==> src/rtl/arb16b4.sv <==
// arb16b4: 4-way round-robin arbiter feeding a registered 16-bit output stage.
// Ports: clk, rst_n (sync, active-low), req_valid/req_data0..3/req_ready (sources),
//   out_valid/out_data/out_src/out_ready (sink), req_lock (only with ARB16B4_LOCK_EN).
// Build option: define ARB16B4_LOCK_EN for grant retention via req_lock.

module mux16b4 (
  input  logic [15:0] a,
  input  logic [15:0] b,
  input  logic [15:0] c,
  input  logic [15:0] d,
  input  logic [1:0]  s,
  output logic [15:0] y
);

  always_comb begin
    y = a;
    unique case (s)
      2'd0: y = a;
      2'd1: y = b;
      2'd2: y = c;
      2'd3: y = d;
      default: y = a;
    endcase
  end

endmodule

module arb16b4 #(
  parameter logic [1:0] RESET_PTR = 2'd3
) (
  input  logic        clk,
  input  logic        rst_n,
  input  logic [3:0]  req_valid,
  input  logic [15:0] req_data0,
  input  logic [15:0] req_data1,
  input  logic [15:0] req_data2,
  input  logic [15:0] req_data3,
  output logic [3:0]  req_ready,
  output logic        out_valid,
  output logic [15:0] out_data,
  output logic [1:0]  out_src,
  input  logic        out_ready
`ifdef ARB16B4_LOCK_EN
  ,
  input  logic [3:0]  req_lock
`endif
);

  typedef enum logic {
    EMPTY = 1'b0,
    FULL  = 1'b1
  } state_e;

  state_e      state_q, state_d;
  logic [1:0]  ptr_q, ptr_d;
  logic [15:0] data_q, data_d;
  logic [1:0]  src_q, src_d;

  logic [3:0]  elig;
  logic [1:0]  sel;
  logic        found;
  logic        free;
  logic        grant;
  logic [15:0] mux_y;

`ifdef ARB16B4_LOCK_EN
  logic        locked_q, locked_d;
  logic [1:0]  lock_idx_q, lock_idx_d;

  // While locked only the holder is eligible.
  always_comb begin
    elig = req_valid;
    if (locked_q) begin
      elig = req_valid & (4'b0001 << lock_idx_q);
    end
  end
`else
  always_comb begin
    elig = req_valid;
  end
`endif

  // Scan ptr+1, ptr+2, ptr+3, ptr; first eligible wins.
  always_comb begin
    found = 1'b0;
    sel   = ptr_q;
    for (int k = 1; k <= 4; k++) begin
      logic [1:0] idx;
      idx = ptr_q + 2'(k);
      if (!found && elig[idx]) begin
        found = 1'b1;
        sel   = idx;
      end
    end
  end

  assign free  = (state_q == EMPTY) || out_ready;
  assign grant = free && found && rst_n;

  always_comb begin
    req_ready = '0;
    if (grant) begin
      req_ready[sel] = 1'b1;
    end
  end

  mux16b4 u_mux (
    .a (req_data0),
    .b (req_data1),
    .c (req_data2),
    .d (req_data3),
    .s (sel),
    .y (mux_y)
  );

  always_comb begin
    state_d = state_q;
    ptr_d   = ptr_q;
    data_d  = data_q;
    src_d   = src_q;
    if (grant) begin
      state_d = FULL;
      ptr_d   = sel;
      data_d  = mux_y;
      src_d   = sel;
    end else if (state_q == FULL && out_ready) begin
      state_d = EMPTY;
    end
  end

`ifdef ARB16B4_LOCK_EN
  // A vanished holder releases the lock only when it could have been served.
  always_comb begin
    locked_d   = locked_q;
    lock_idx_d = lock_idx_q;
    if (grant) begin
      locked_d   = req_lock[sel];
      lock_idx_d = sel;
    end else if (locked_q && free && !req_valid[lock_idx_q]) begin
      locked_d = 1'b0;
    end
  end

  always_ff @(posedge clk) begin
    if (!rst_n) begin
      locked_q   <= 1'b0;
      lock_idx_q <= 2'd0;
    end else begin
      locked_q   <= locked_d;
      lock_idx_q <= lock_idx_d;
    end
  end
`endif

  always_ff @(posedge clk) begin
    if (!rst_n) begin
      state_q <= EMPTY;
      ptr_q   <= RESET_PTR;
      data_q  <= 16'h0000;
      src_q   <= 2'd0;
    end else begin
      state_q <= state_d;
      ptr_q   <= ptr_d;
      data_q  <= data_d;
      src_q   <= src_d;
    end
  end

  assign out_valid = (state_q == FULL);
  assign out_data  = data_q;
  assign out_src   = src_q;

endmodule
==> config.mk <==
export PLATFORM = ihp-sg13g2
export DESIGN_NAME = arb16b4
export DESIGN_NICKNAME = d
export VERILOG_FILES = /design/src/rtl/arb16b4.sv
export SDC_FILE = /design/constraint.sdc
export NUM_CORES = 1
export LEC_CHECK = 0
export BUFFER_PORTS_ARGS = -buffer_cell sg13g2_buf_2
export CORE_MARGIN = 18
export CORE_UTILIZATION = 30
export DETAILED_ROUTE_END_ITERATION = 8
export PLACE_DENSITY = 0.57
export SLEW_MARGIN = 20
export SYNTH_ARGS = -nofsm -noshare
export SYNTH_HDL_FRONTEND = slang
export SYNTH_SLANG_ARGS = --single-unit
==> constraint.sdc <==
create_clock -name clk -period 1.2 [get_ports clk]
set_input_delay 0.12 -clock clk [delete_from_list [all_inputs] [get_ports clk]]
set_output_delay 0.12 -clock clk [all_outputs]
set_load 0.03 [all_outputs]
### Word-level counts from Yosys, hierarchy flattened

Index checks and enable logic that the tools add are counted.

* input bits: 71
* register bits after elaboration: 21
* word-level logic and storage cells: 52

* mux-type cells: 22
* eq/ne operators: 3
* bitwise operators: 1
* $lt $le $gt $ge: 6
* add/sub/neg operators: 3
* reduce and logical (&&, ||, !) cells: 13

Operator list (count)
* $pmux 16 s4: 1
* $lt 2x3->1 const B: 5
* $mux 1: 11
* $bmux 1 s2: 4
* $mux 2: 4
* $logic_and 1x1->1: 7
* $add 2x2->2 const B: 2
* $eq 2x2->1 const B: 2
* $mux 4: 1
* $logic_not 1->1: 3
* $add 2x1->2 const B: 1
* $demux 1 s2: 1
* $eq 2x1->1 const B: 1
* $ge 2x1->1 const B: 1
* $logic_not 2->1: 1
* $reduce_bool 2->1: 1
* $logic_or 1x1->1: 1
* $not 1->1: 1

### Longest topological paths before layout

Gate-level depths: netlist of the first run.

* depth in word-level cells: 18
* mapped depth: 8

### By module

Synthesis of the first run repeated with hierarchy kept, for this count alone.

* cells, all modules: 134
* area, all modules: 2659.9 µm²

By module, submodules not included
* arb16b4: times used 1, area an instance 1930.5 µm², cells an instance 114, seq. area each 1028.8 µm²
* mux16b4: times used 1, area an instance 729.4 µm², cells an instance 20, seq. area each 0.0 µm²

### Worst setup path before layout of the first run

Ideal clock, no wire load.

* path kind: register to output
* from: reg state_q (netlist: out_valid)
* to: out req_ready[2]
* setup slack: -122 ps
* cell stages (with the launch flop): 8
* arrival time: 1202 ps
* path buffers: 3
* data required time: 1080 ps
* cell sequence: dfrbpq_1 nand2b_1 nand3b_1 buf_8 or4_1 buf_8 buf_8 nor3_1

* longest elaborated chain between the ends: 5

Ends and longest elaborated chain
* start: declaration: RTL line 54 `state_e state_q, state_d;`
* start signal: assignment: RTL line 162 `state_q <= state_d;`
* $not 1->1: RTL line 97 `assign free = (state_q == EMPTY) || out_ready;`
* $logic_or 1x1->1: RTL line 97
* $logic_and 1x1->1 (2 in series): RTL line 98 `assign grant = free && found && rst_n;`
* $mux 4: RTL line 102 `if (grant) begin`
* end: declaration: RTL line 38 `output logic [3:0] req_ready,`

Every way passes these cells.

### Worst setup path in the final report of the first run

* from: reg ptr_q[1]
* to: out req_ready[0]

* longest elaborated chain between the ends: 18
* elaborated cells between the ends (all ways): 33

Ends and longest elaborated chain
* start: declaration: RTL line 55 `logic [1:0] ptr_q, ptr_d;`
* start signal: assignment: RTL line 163 `ptr_q <= ptr_d;`
* $add 2x1->2: RTL line 89 `idx = ptr_q + 2'(k);`
* $bmux 1 s2: RTL line 90 `if (!found && elig[idx]) begin`
* $mux 1 (not written as such): RTL line 90
* $mux 1: RTL line 90
* $logic_not 1->1: RTL line 90
* $logic_and 1x1->1: RTL line 90
* $mux 1: RTL line 90
* $logic_not 1->1: RTL line 90
* [... 2 more ...]
* $logic_not 1->1: RTL line 90
* $logic_and 1x1->1: RTL line 90
* $mux 2: RTL line 90
* $lt 2x3->1 (not written as such) / $ge 2x1->1 (equally long branches): RTL line 103 `req_ready[sel] = 1'b1;`
* $logic_and 1x1->1 (not written as such): RTL line 103
* $mux 1 (not written as such): RTL line 103
* $demux 1 s2: RTL line 103
* $mux 4 *: RTL line 102

Every way passes the cells marked *; elsewhere a longest branch is shown, timed or not. The select of a mux whose other input is x is not followed.

==> flow_metrics.env, run 1 <==
export IMPL_cts_root_buf="buf_4"
export IMPL_finalClockSkew_ns=0.00411
export IMPL_crit_chain="buf_8, nand2_2, a21oi_2, or4_1, buf_1, nor2_2, buf_8"
export IMPL_fin_setup_tns_ns=-0.174
export IMPL_max_cap_viol_count=0
export IMPL_clock_sinks=21
export IMPL_rows=27
export IMPL_nets=442
export IMPL_worstPathArrival_ns=1.13
export IMPL_gp_congestion=0.505
export IMPL_crit_path_top_delay_cell="or4_1"
export IMPL_crit_required_ns=1.08
export IMPL_synth_cell_type_count=28
export IMPL_hold_viol_final=0
export IMPL_coreArea_mm2=0.0106
export IMPL_numPortBuffers=93
export IMPL_path_max_fanout=8
export IMPL_grt_pass1_vias=2117
export IMPL_rsz0062_at_grt="true"
export IMPL_drtAntennaViolNets=0
export IMPL_avgSynthCellArea_um2=14.9
export IMPL_drv_fanout=0
export IMPL_hold_class="in -> reg"
export IMPL_cts_max_level=2
export IMPL_drive_above_1_share_pct=40.3
export IMPL_crit_top_cell="buf_8"
export IMPL_hold_buffers=0
export IMPL_grt_max_degree=9
export IMPL_clk_path_buf_depth=2
export IMPL_num_fill_cells=684
export IMPL_slowest_delay_ns=0.25
export IMPL_maxSlewViolCount=0
export IMPL_die_area_mm2=0.0196
export IMPL_syn_inst=218
export IMPL_initial_utilization_pct=30.7
export IMPL_power_density_mw_per_mm2=491
export IMPL_final_cell_area_mm2=0.00472
export IMPL_clock_fmax_ghz=0.800
export IMPL_r2r_slack_ns=-0.01
export IMPL_critPathCaptureType="primary output"
export IMPL_vias=2042
export IMPL_place_area_mm2=0.00424
export IMPL_synthTopCellsByCount="37 x o21ai_1, 32 x nand3_1, 21 x dfrbpq_1"
export IMPL_post_route_period_util_pct=104
export IMPL_path_class="reg -> out"
export IMPL_power_leakage_nw=395
export IMPL_netlist_area_leader_share_pct=31.7
export IMPL_dr_pass1_iters=4
export IMPL_syn_area_mm2=0.00325
export IMPL_die_w_um=140
export IMPL_final_core_util_pct=44.6
export IMPL_dp_slack_ns=-0.0270
export IMPL_synthTopCellsByArea="dfrbpq_1 32%, buf_8 12%, o21ai_1 10%"
export IMPL_num_io_pins=94
export IMPL_n_tap_cell=0
export IMPL_drc=0
export IMPL_setup_violations=8
export IMPL_yosys_area_top_type="dfrbpq_1"
export IMPL_areaGrowthSynthToFinish_pct=45.3
export IMPL_tightestPinTransition_ns=0.178
export IMPL_yosys_warnings=1
export IMPL_status="complete, but fails checks"
export IMPL_synth_flop_cell="dfrbpq_1"
export IMPL_layout_setup_ws_ns=-0.0496
export IMPL_start_kind="flip-flop"
export IMPL_cts_tree="built"
export IMPL_diodes=0
export IMPL_vias_per_cell=5.49
export IMPL_peakVddDrop_mv=4.61
export IMPL_dp_hpwl_um=7900
export IMPL_track_usage_pct=6.52
export IMPL_synth_seq_area_share_pct=31.7
export IMPL_fp_dieH_um=140
export IMPL_yosysMostFrequentCell="o21ai_1"
export IMPL_drt_iter0_markers=133
export IMPL_drt_total_wl_um=9770
export IMPL_clk_latency_ns=0.19
export IMPL_cts_buffers=5
export IMPL_period_minus_slack_ns=1.25
export IMPL_violations="setup timing"
export IMPL_antenna_found_initial=0
export IMPL_clk_pin_slew_ns=0.05
export IMPL_grt_overflow=0
export IMPL_fin_hold_ws_ns=0.0920
export IMPL_wl_per_cell_um=26.3
export IMPL_ys_seq_elements=21
export IMPL_grt_pass1_wl_um=14200
export IMPL_relSlewSlack_pct=92.9
[registers in the layout, indices dropped and copies added, names as in the netlist]
name,flops
out_valid,1
ptr_q,2
out_data,16
out_src,2
[cells in the final DEF (no fill, tap or decap)]
master,n
nor3_1,1
nand2_1,2
nand4_1,1
nor2_1,2
a21oi_1,17
and4_2,1
inv_1,6
or4_1,1
dfrbpq_1,19
buf_16,2
dfrbpq_2,2
nand2_2,1
nor2_2,5
nor2b_1,1
nand3b_1,2
nand3_1,32
and2_1,16
buf_2,103
tiehi,21
nand2b_1,4
a221oi_1,16
nor3_2,3
and3_1,1
a21oi_2,3
buf_8,16
or2_2,2
or3_1,18
nor4_2,1
buf_1,24
buf_4,11
a21o_1,1
o21ai_1,37
[worst max-delay path, delay by kind of cell, from the launching register on]
family          cells  cell delay (ns)
flops               1             0.23
buf+inv             3             0.28
simple gates        3             0.36
compound gates      1             0.07
[what timing repair did]
action | 4_1_cts | 5_1_grt
pin swaps | 14 | 25
setup endpoints to repair | 20 | 20
gates resized for setup | 20 | 22
setup buffers | 10 | 8
[worst paths after layout]
| kind | startpoint | endpoint | depth (start not counted) |
|---|---|---|---|
| setup / recovery | ptr_q[1]$_SDFFE_PN1P_ | req_ready[0] | 7 |
| hold / removal | rst_n | ptr_q[0]$_SDFFE_PN1P_ | 2 |
| setup reg to reg | ptr_q[1]$_SDFFE_PN1P_ | out_data[12]$_SDFFE_PN0P_ | 7 |
| hold reg to reg | out_src[1]$_SDFFE_PN0P_ | out_src[1]$_SDFFE_PN0P_ | 2 |
[metrics by stage]
stage                     cells  power (mW)
after global placement      348        1.83
after global routing        372        2.43
final                       372        2.32
after detailed placement    348        1.84
after floorplan             238        1.62
after CTS                   365        2.24
[cell type report]
| class | count | area, µm² | share of cell area, % |
|---|---|---|---|
| Timing Repair Buffer | 151 | 1660 | 35.3 |
| Sequential cell | 21 | 1030 | 21.9 |
| Multi-Input combinational cell | 168 | 1760 | 37.4 |
| Clock inverter | 3 | 16.3 | 0.346 |
| Tie cell | 21 | 152 | 3.23 |
| Inverter | 3 | 16.3 | 0.346 |
| Clock buffer | 5 | 72.6 | 1.54 |
[logic make-up (layout without fill, tap and decap cells)]
logic type | after synthesis | count (layout) | synth area share [%]
AO/OA/AOI/OAI | 74 | 74 | 23.6
flip-flops | 21 | 21 | 31.7
buffers and inverters | 28 | 162 | 15.3
other | 1 | 21 | 0.223
AND/OR/NAND/NOR | 94 | 94 | 29.2
[layer usage]
layer / part of all wire [%] / global-route usage, % / vias to the layer above / routed length (µm)
Metal4: 1.3 / 0 / 0 / 125
Metal1: - / - / 1111 / -
Metal2: 58 / 17.3 / 909 / 5670
Metal3: 41 / 9.73 / 22 / 3980
Metal5: 0 / 0 / - / 0
[where the power goes]
group          switching, mW  total [mW]  internal, mW
clock                  0.177       0.339         0.161
sequential            0.0342        1.10          1.07
combinational          0.428       0.877         0.449
(Power assumes the default switching activity.)
==> run 2: changes to the inputs <==
- ABC_AREA: default -> 1
- CORE_MARGIN: 18 -> default
- PLACE_DENSITY: 0.57 -> 0.58
==> flow_metrics.env, run 2 <==
export IMPL_die_area_mm2=0.0183
export IMPL_power_density_mw_per_mm2=1240
export IMPL_diodes=0
export IMPL_maxSlewViolCount=0
export IMPL_n_tap_cell=0
export IMPL_clock_sinks=21
export IMPL_clk_latency_ns=0.19
export IMPL_wl_per_cell_um=21.2
export IMPL_clock_fmax_ghz=0.619
export IMPL_layout_setup_ws_ns=-0.416
export IMPL_clk_path_buf_depth=2
export IMPL_final_cell_area_mm2=0.00519
export IMPL_finalClockSkew_ns=0.00438
export IMPL_drtAntennaViolNets=0
export IMPL_yosys_area_top_type="dfrbpq_1"
export IMPL_synth_flop_cell="dfrbpq_1"
export IMPL_avgSynthCellArea_um2=11.6
export IMPL_initial_utilization_pct=30.6
export IMPL_fin_setup_tns_ns=-7.60
export IMPL_drt_iter0_markers=71
export IMPL_antenna_found_initial=0
export IMPL_crit_required_ns=1.08
export IMPL_intPower_mw=3.78
export IMPL_vias_per_cell=4.83
export IMPL_synth_seq_area_share_pct=34.2
export IMPL_cts_root_buf="buf_4"
export IMPL_gp_congestion=0.554
export IMPL_num_io_pins=94
export IMPL_path_class="reg -> out"
export IMPL_netlist_area_leader_share_pct=34.2
export IMPL_synthTopCellsByArea="dfrbpq_1 34%, nand2_1 20%, nand3_1 11%"
export IMPL_worstPathArrival_ns=1.50
export IMPL_hold_buffers=0
export IMPL_areaGrowthSynthToFinish_pct=72.8
export IMPL_hold_class="in -> reg"
export IMPL_drt_total_wl_um=9130
export IMPL_p_clk_share_pct=5.2
export IMPL_coreArea_mm2=0.00981
export IMPL_cts_max_level=2
export IMPL_vias=2081
export IMPL_dp_hpwl_um=7280
export IMPL_peakVddDrop_mv=10.9
export IMPL_start_kind="flip-flop"
export IMPL_cts_tree="built"
export IMPL_critPathCaptureType="primary output"
export IMPL_post_route_period_util_pct=135
export IMPL_grt_pass1_vias=2194
export IMPL_grt_max_degree=9
export IMPL_relSlewSlack_pct=92.4
export IMPL_ys_seq_elements=21
export IMPL_period_minus_slack_ns=1.62
export IMPL_place_area_mm2=0.00444
export IMPL_track_usage_pct=6.77
export IMPL_tightestPinTransition_ns=0.190
export IMPL_fp_dieH_um=135
export IMPL_num_fill_cells=630
export IMPL_pwr_share_seq_pct=21.3
export IMPL_rows=26
export IMPL_rsz0062_at_grt="true"
export IMPL_power_leakage_nw=319
export IMPL_path_max_fanout=7
export IMPL_drv_fanout=0
export IMPL_setup_violations=25
export IMPL_mostFrequentLayoutCells="98 x buf_2, 47 x nand2_1, 40 x nand2_2, 37 x buf_1, 35 x nand3_1"
export IMPL_synthTopCellsByCount="83 x nand2_1, 35 x nand3_1, 22 x inv_1"
export IMPL_cts_buffers=5
export IMPL_nets=501
export IMPL_largest_reg_flops=16
export IMPL_numPortBuffers=93
export IMPL_yosys_warnings=1
export IMPL_synth_cell_type_count=24
export IMPL_yosysMostFrequentCell="nand2_1"
export IMPL_pwr_share_comb_pct=73.5
export IMPL_die_w_um=135
export IMPL_clk_pin_slew_ns=0.05
export IMPL_status="complete, but fails checks"
export IMPL_syn_area_mm2=0.00301
export IMPL_dr_pass1_iters=4
export IMPL_grt_pass1_wl_um=13700
export IMPL_violations="setup timing"
export IMPL_drc=0
export IMPL_p_sw_mw=2.69
export IMPL_syn_inst=260
export IMPL_max_cap_viol_count=0
export IMPL_hold_viol_final=0
export IMPL_drive_above_1_share_pct=49.0
export IMPL_p_sw_share_pct=41.6
export IMPL_grt_overflow=0
export IMPL_final_common_cell="buf_2"
run 2: layout make-up:
class	instances	area [µm²]	area share [%]
clock buffer	5	72.6	1.40
tie	21	152	2.93
multi-input combinational	198	2010	38.6
clock inverter	3	16.3	0.314
sequential	21	1030	19.9
timing repair buffer	160	1780	34.2
inverter	23	138	2.65
run 2: critical path, stage by stage, from the launching register on:
cell	delay, ns
dfrbpq_2	0.24
buf_2	0.10
xnor2_1	0.12
nand2_2	0.07
nand2_2	0.05
a21oi_2	0.04
buf_1	0.08
nand2_1	0.03
nand3_1	0.14
buf_2	0.13
buf_1	0.08
nor3_2	0.11
buf_8	0.11
run 2: cell families after synthesis:
logic type / synth area share [%]
buffers and inverters: 9.48
other: 0.241
AND/OR/NAND/NOR: 46.7
XOR/XNOR: 1.93
AO/OA/AOI/OAI: 7.48
flip-flops: 34.2
run 2: metal layers:
layer   track usage [%]  routed length, µm
Metal2             17.4               5380
Metal3             10.5               3640
Metal4                0                110
Metal5                0                  0
run 2: worst paths after layout:
| check | from | to | slack (ns) | depth (start not counted) |
|---|---|---|---|---|
| worst max-delay path | ptr_q[0]$_SDFFE_PN1P_ | req_ready[0] | -0.42 | 12 |
| worst min-delay path | out_ready | out_valid$_SDFFE_PN0P_ | 0.15 | 3 |
| worst max register to register | ptr_q[0]$_SDFFE_PN1P_ | out_data[15]$_SDFFE_PN0P_ | -0.34 | 14 |
| worst min register to register | out_src[0]$_SDFFE_PN0P_ | out_src[0]$_SDFFE_PN0P_ | 0.32 | 2 |
run 2: through the flow:
step | cells | hold slack, ns | util, % | power (mW) | worst slack, ns
floorplan | 280 | 0.274 | - | 3.71 | -0.178
global placement | 404 | 0.297 | 45.3 | 4.84 | -0.338
detailed placement | 404 | 0.301 | 45.3 | 4.87 | -0.328
CTS | 428 | 0.140 | 50.5 | 6.01 | -0.356
global route | 431 | 0.159 | 52.9 | 6.95 | -0.525
finish | 431 | 0.145 | 52.9 | 6.47 | -0.416
run 2: power by group through the flow:
stage	Sequential [mW]	Clock, mW	Combinational, mW
after CTS	1.38	0.349	4.28
after floorplan	1.56	0	2.15
after detailed placement	1.39	0	3.48
after global placement	1.38	0	3.45
after global routing	1.40	0.388	5.17
final	1.37	0.337	4.75
run 2: repair_timing:
item,4_1_cts,5_1_grt
pin swaps,17,32
hold endpoints to repair,0,0
gates resized for setup,49,43
setup buffers,31,5
endpoints found under the setup margin,25,25
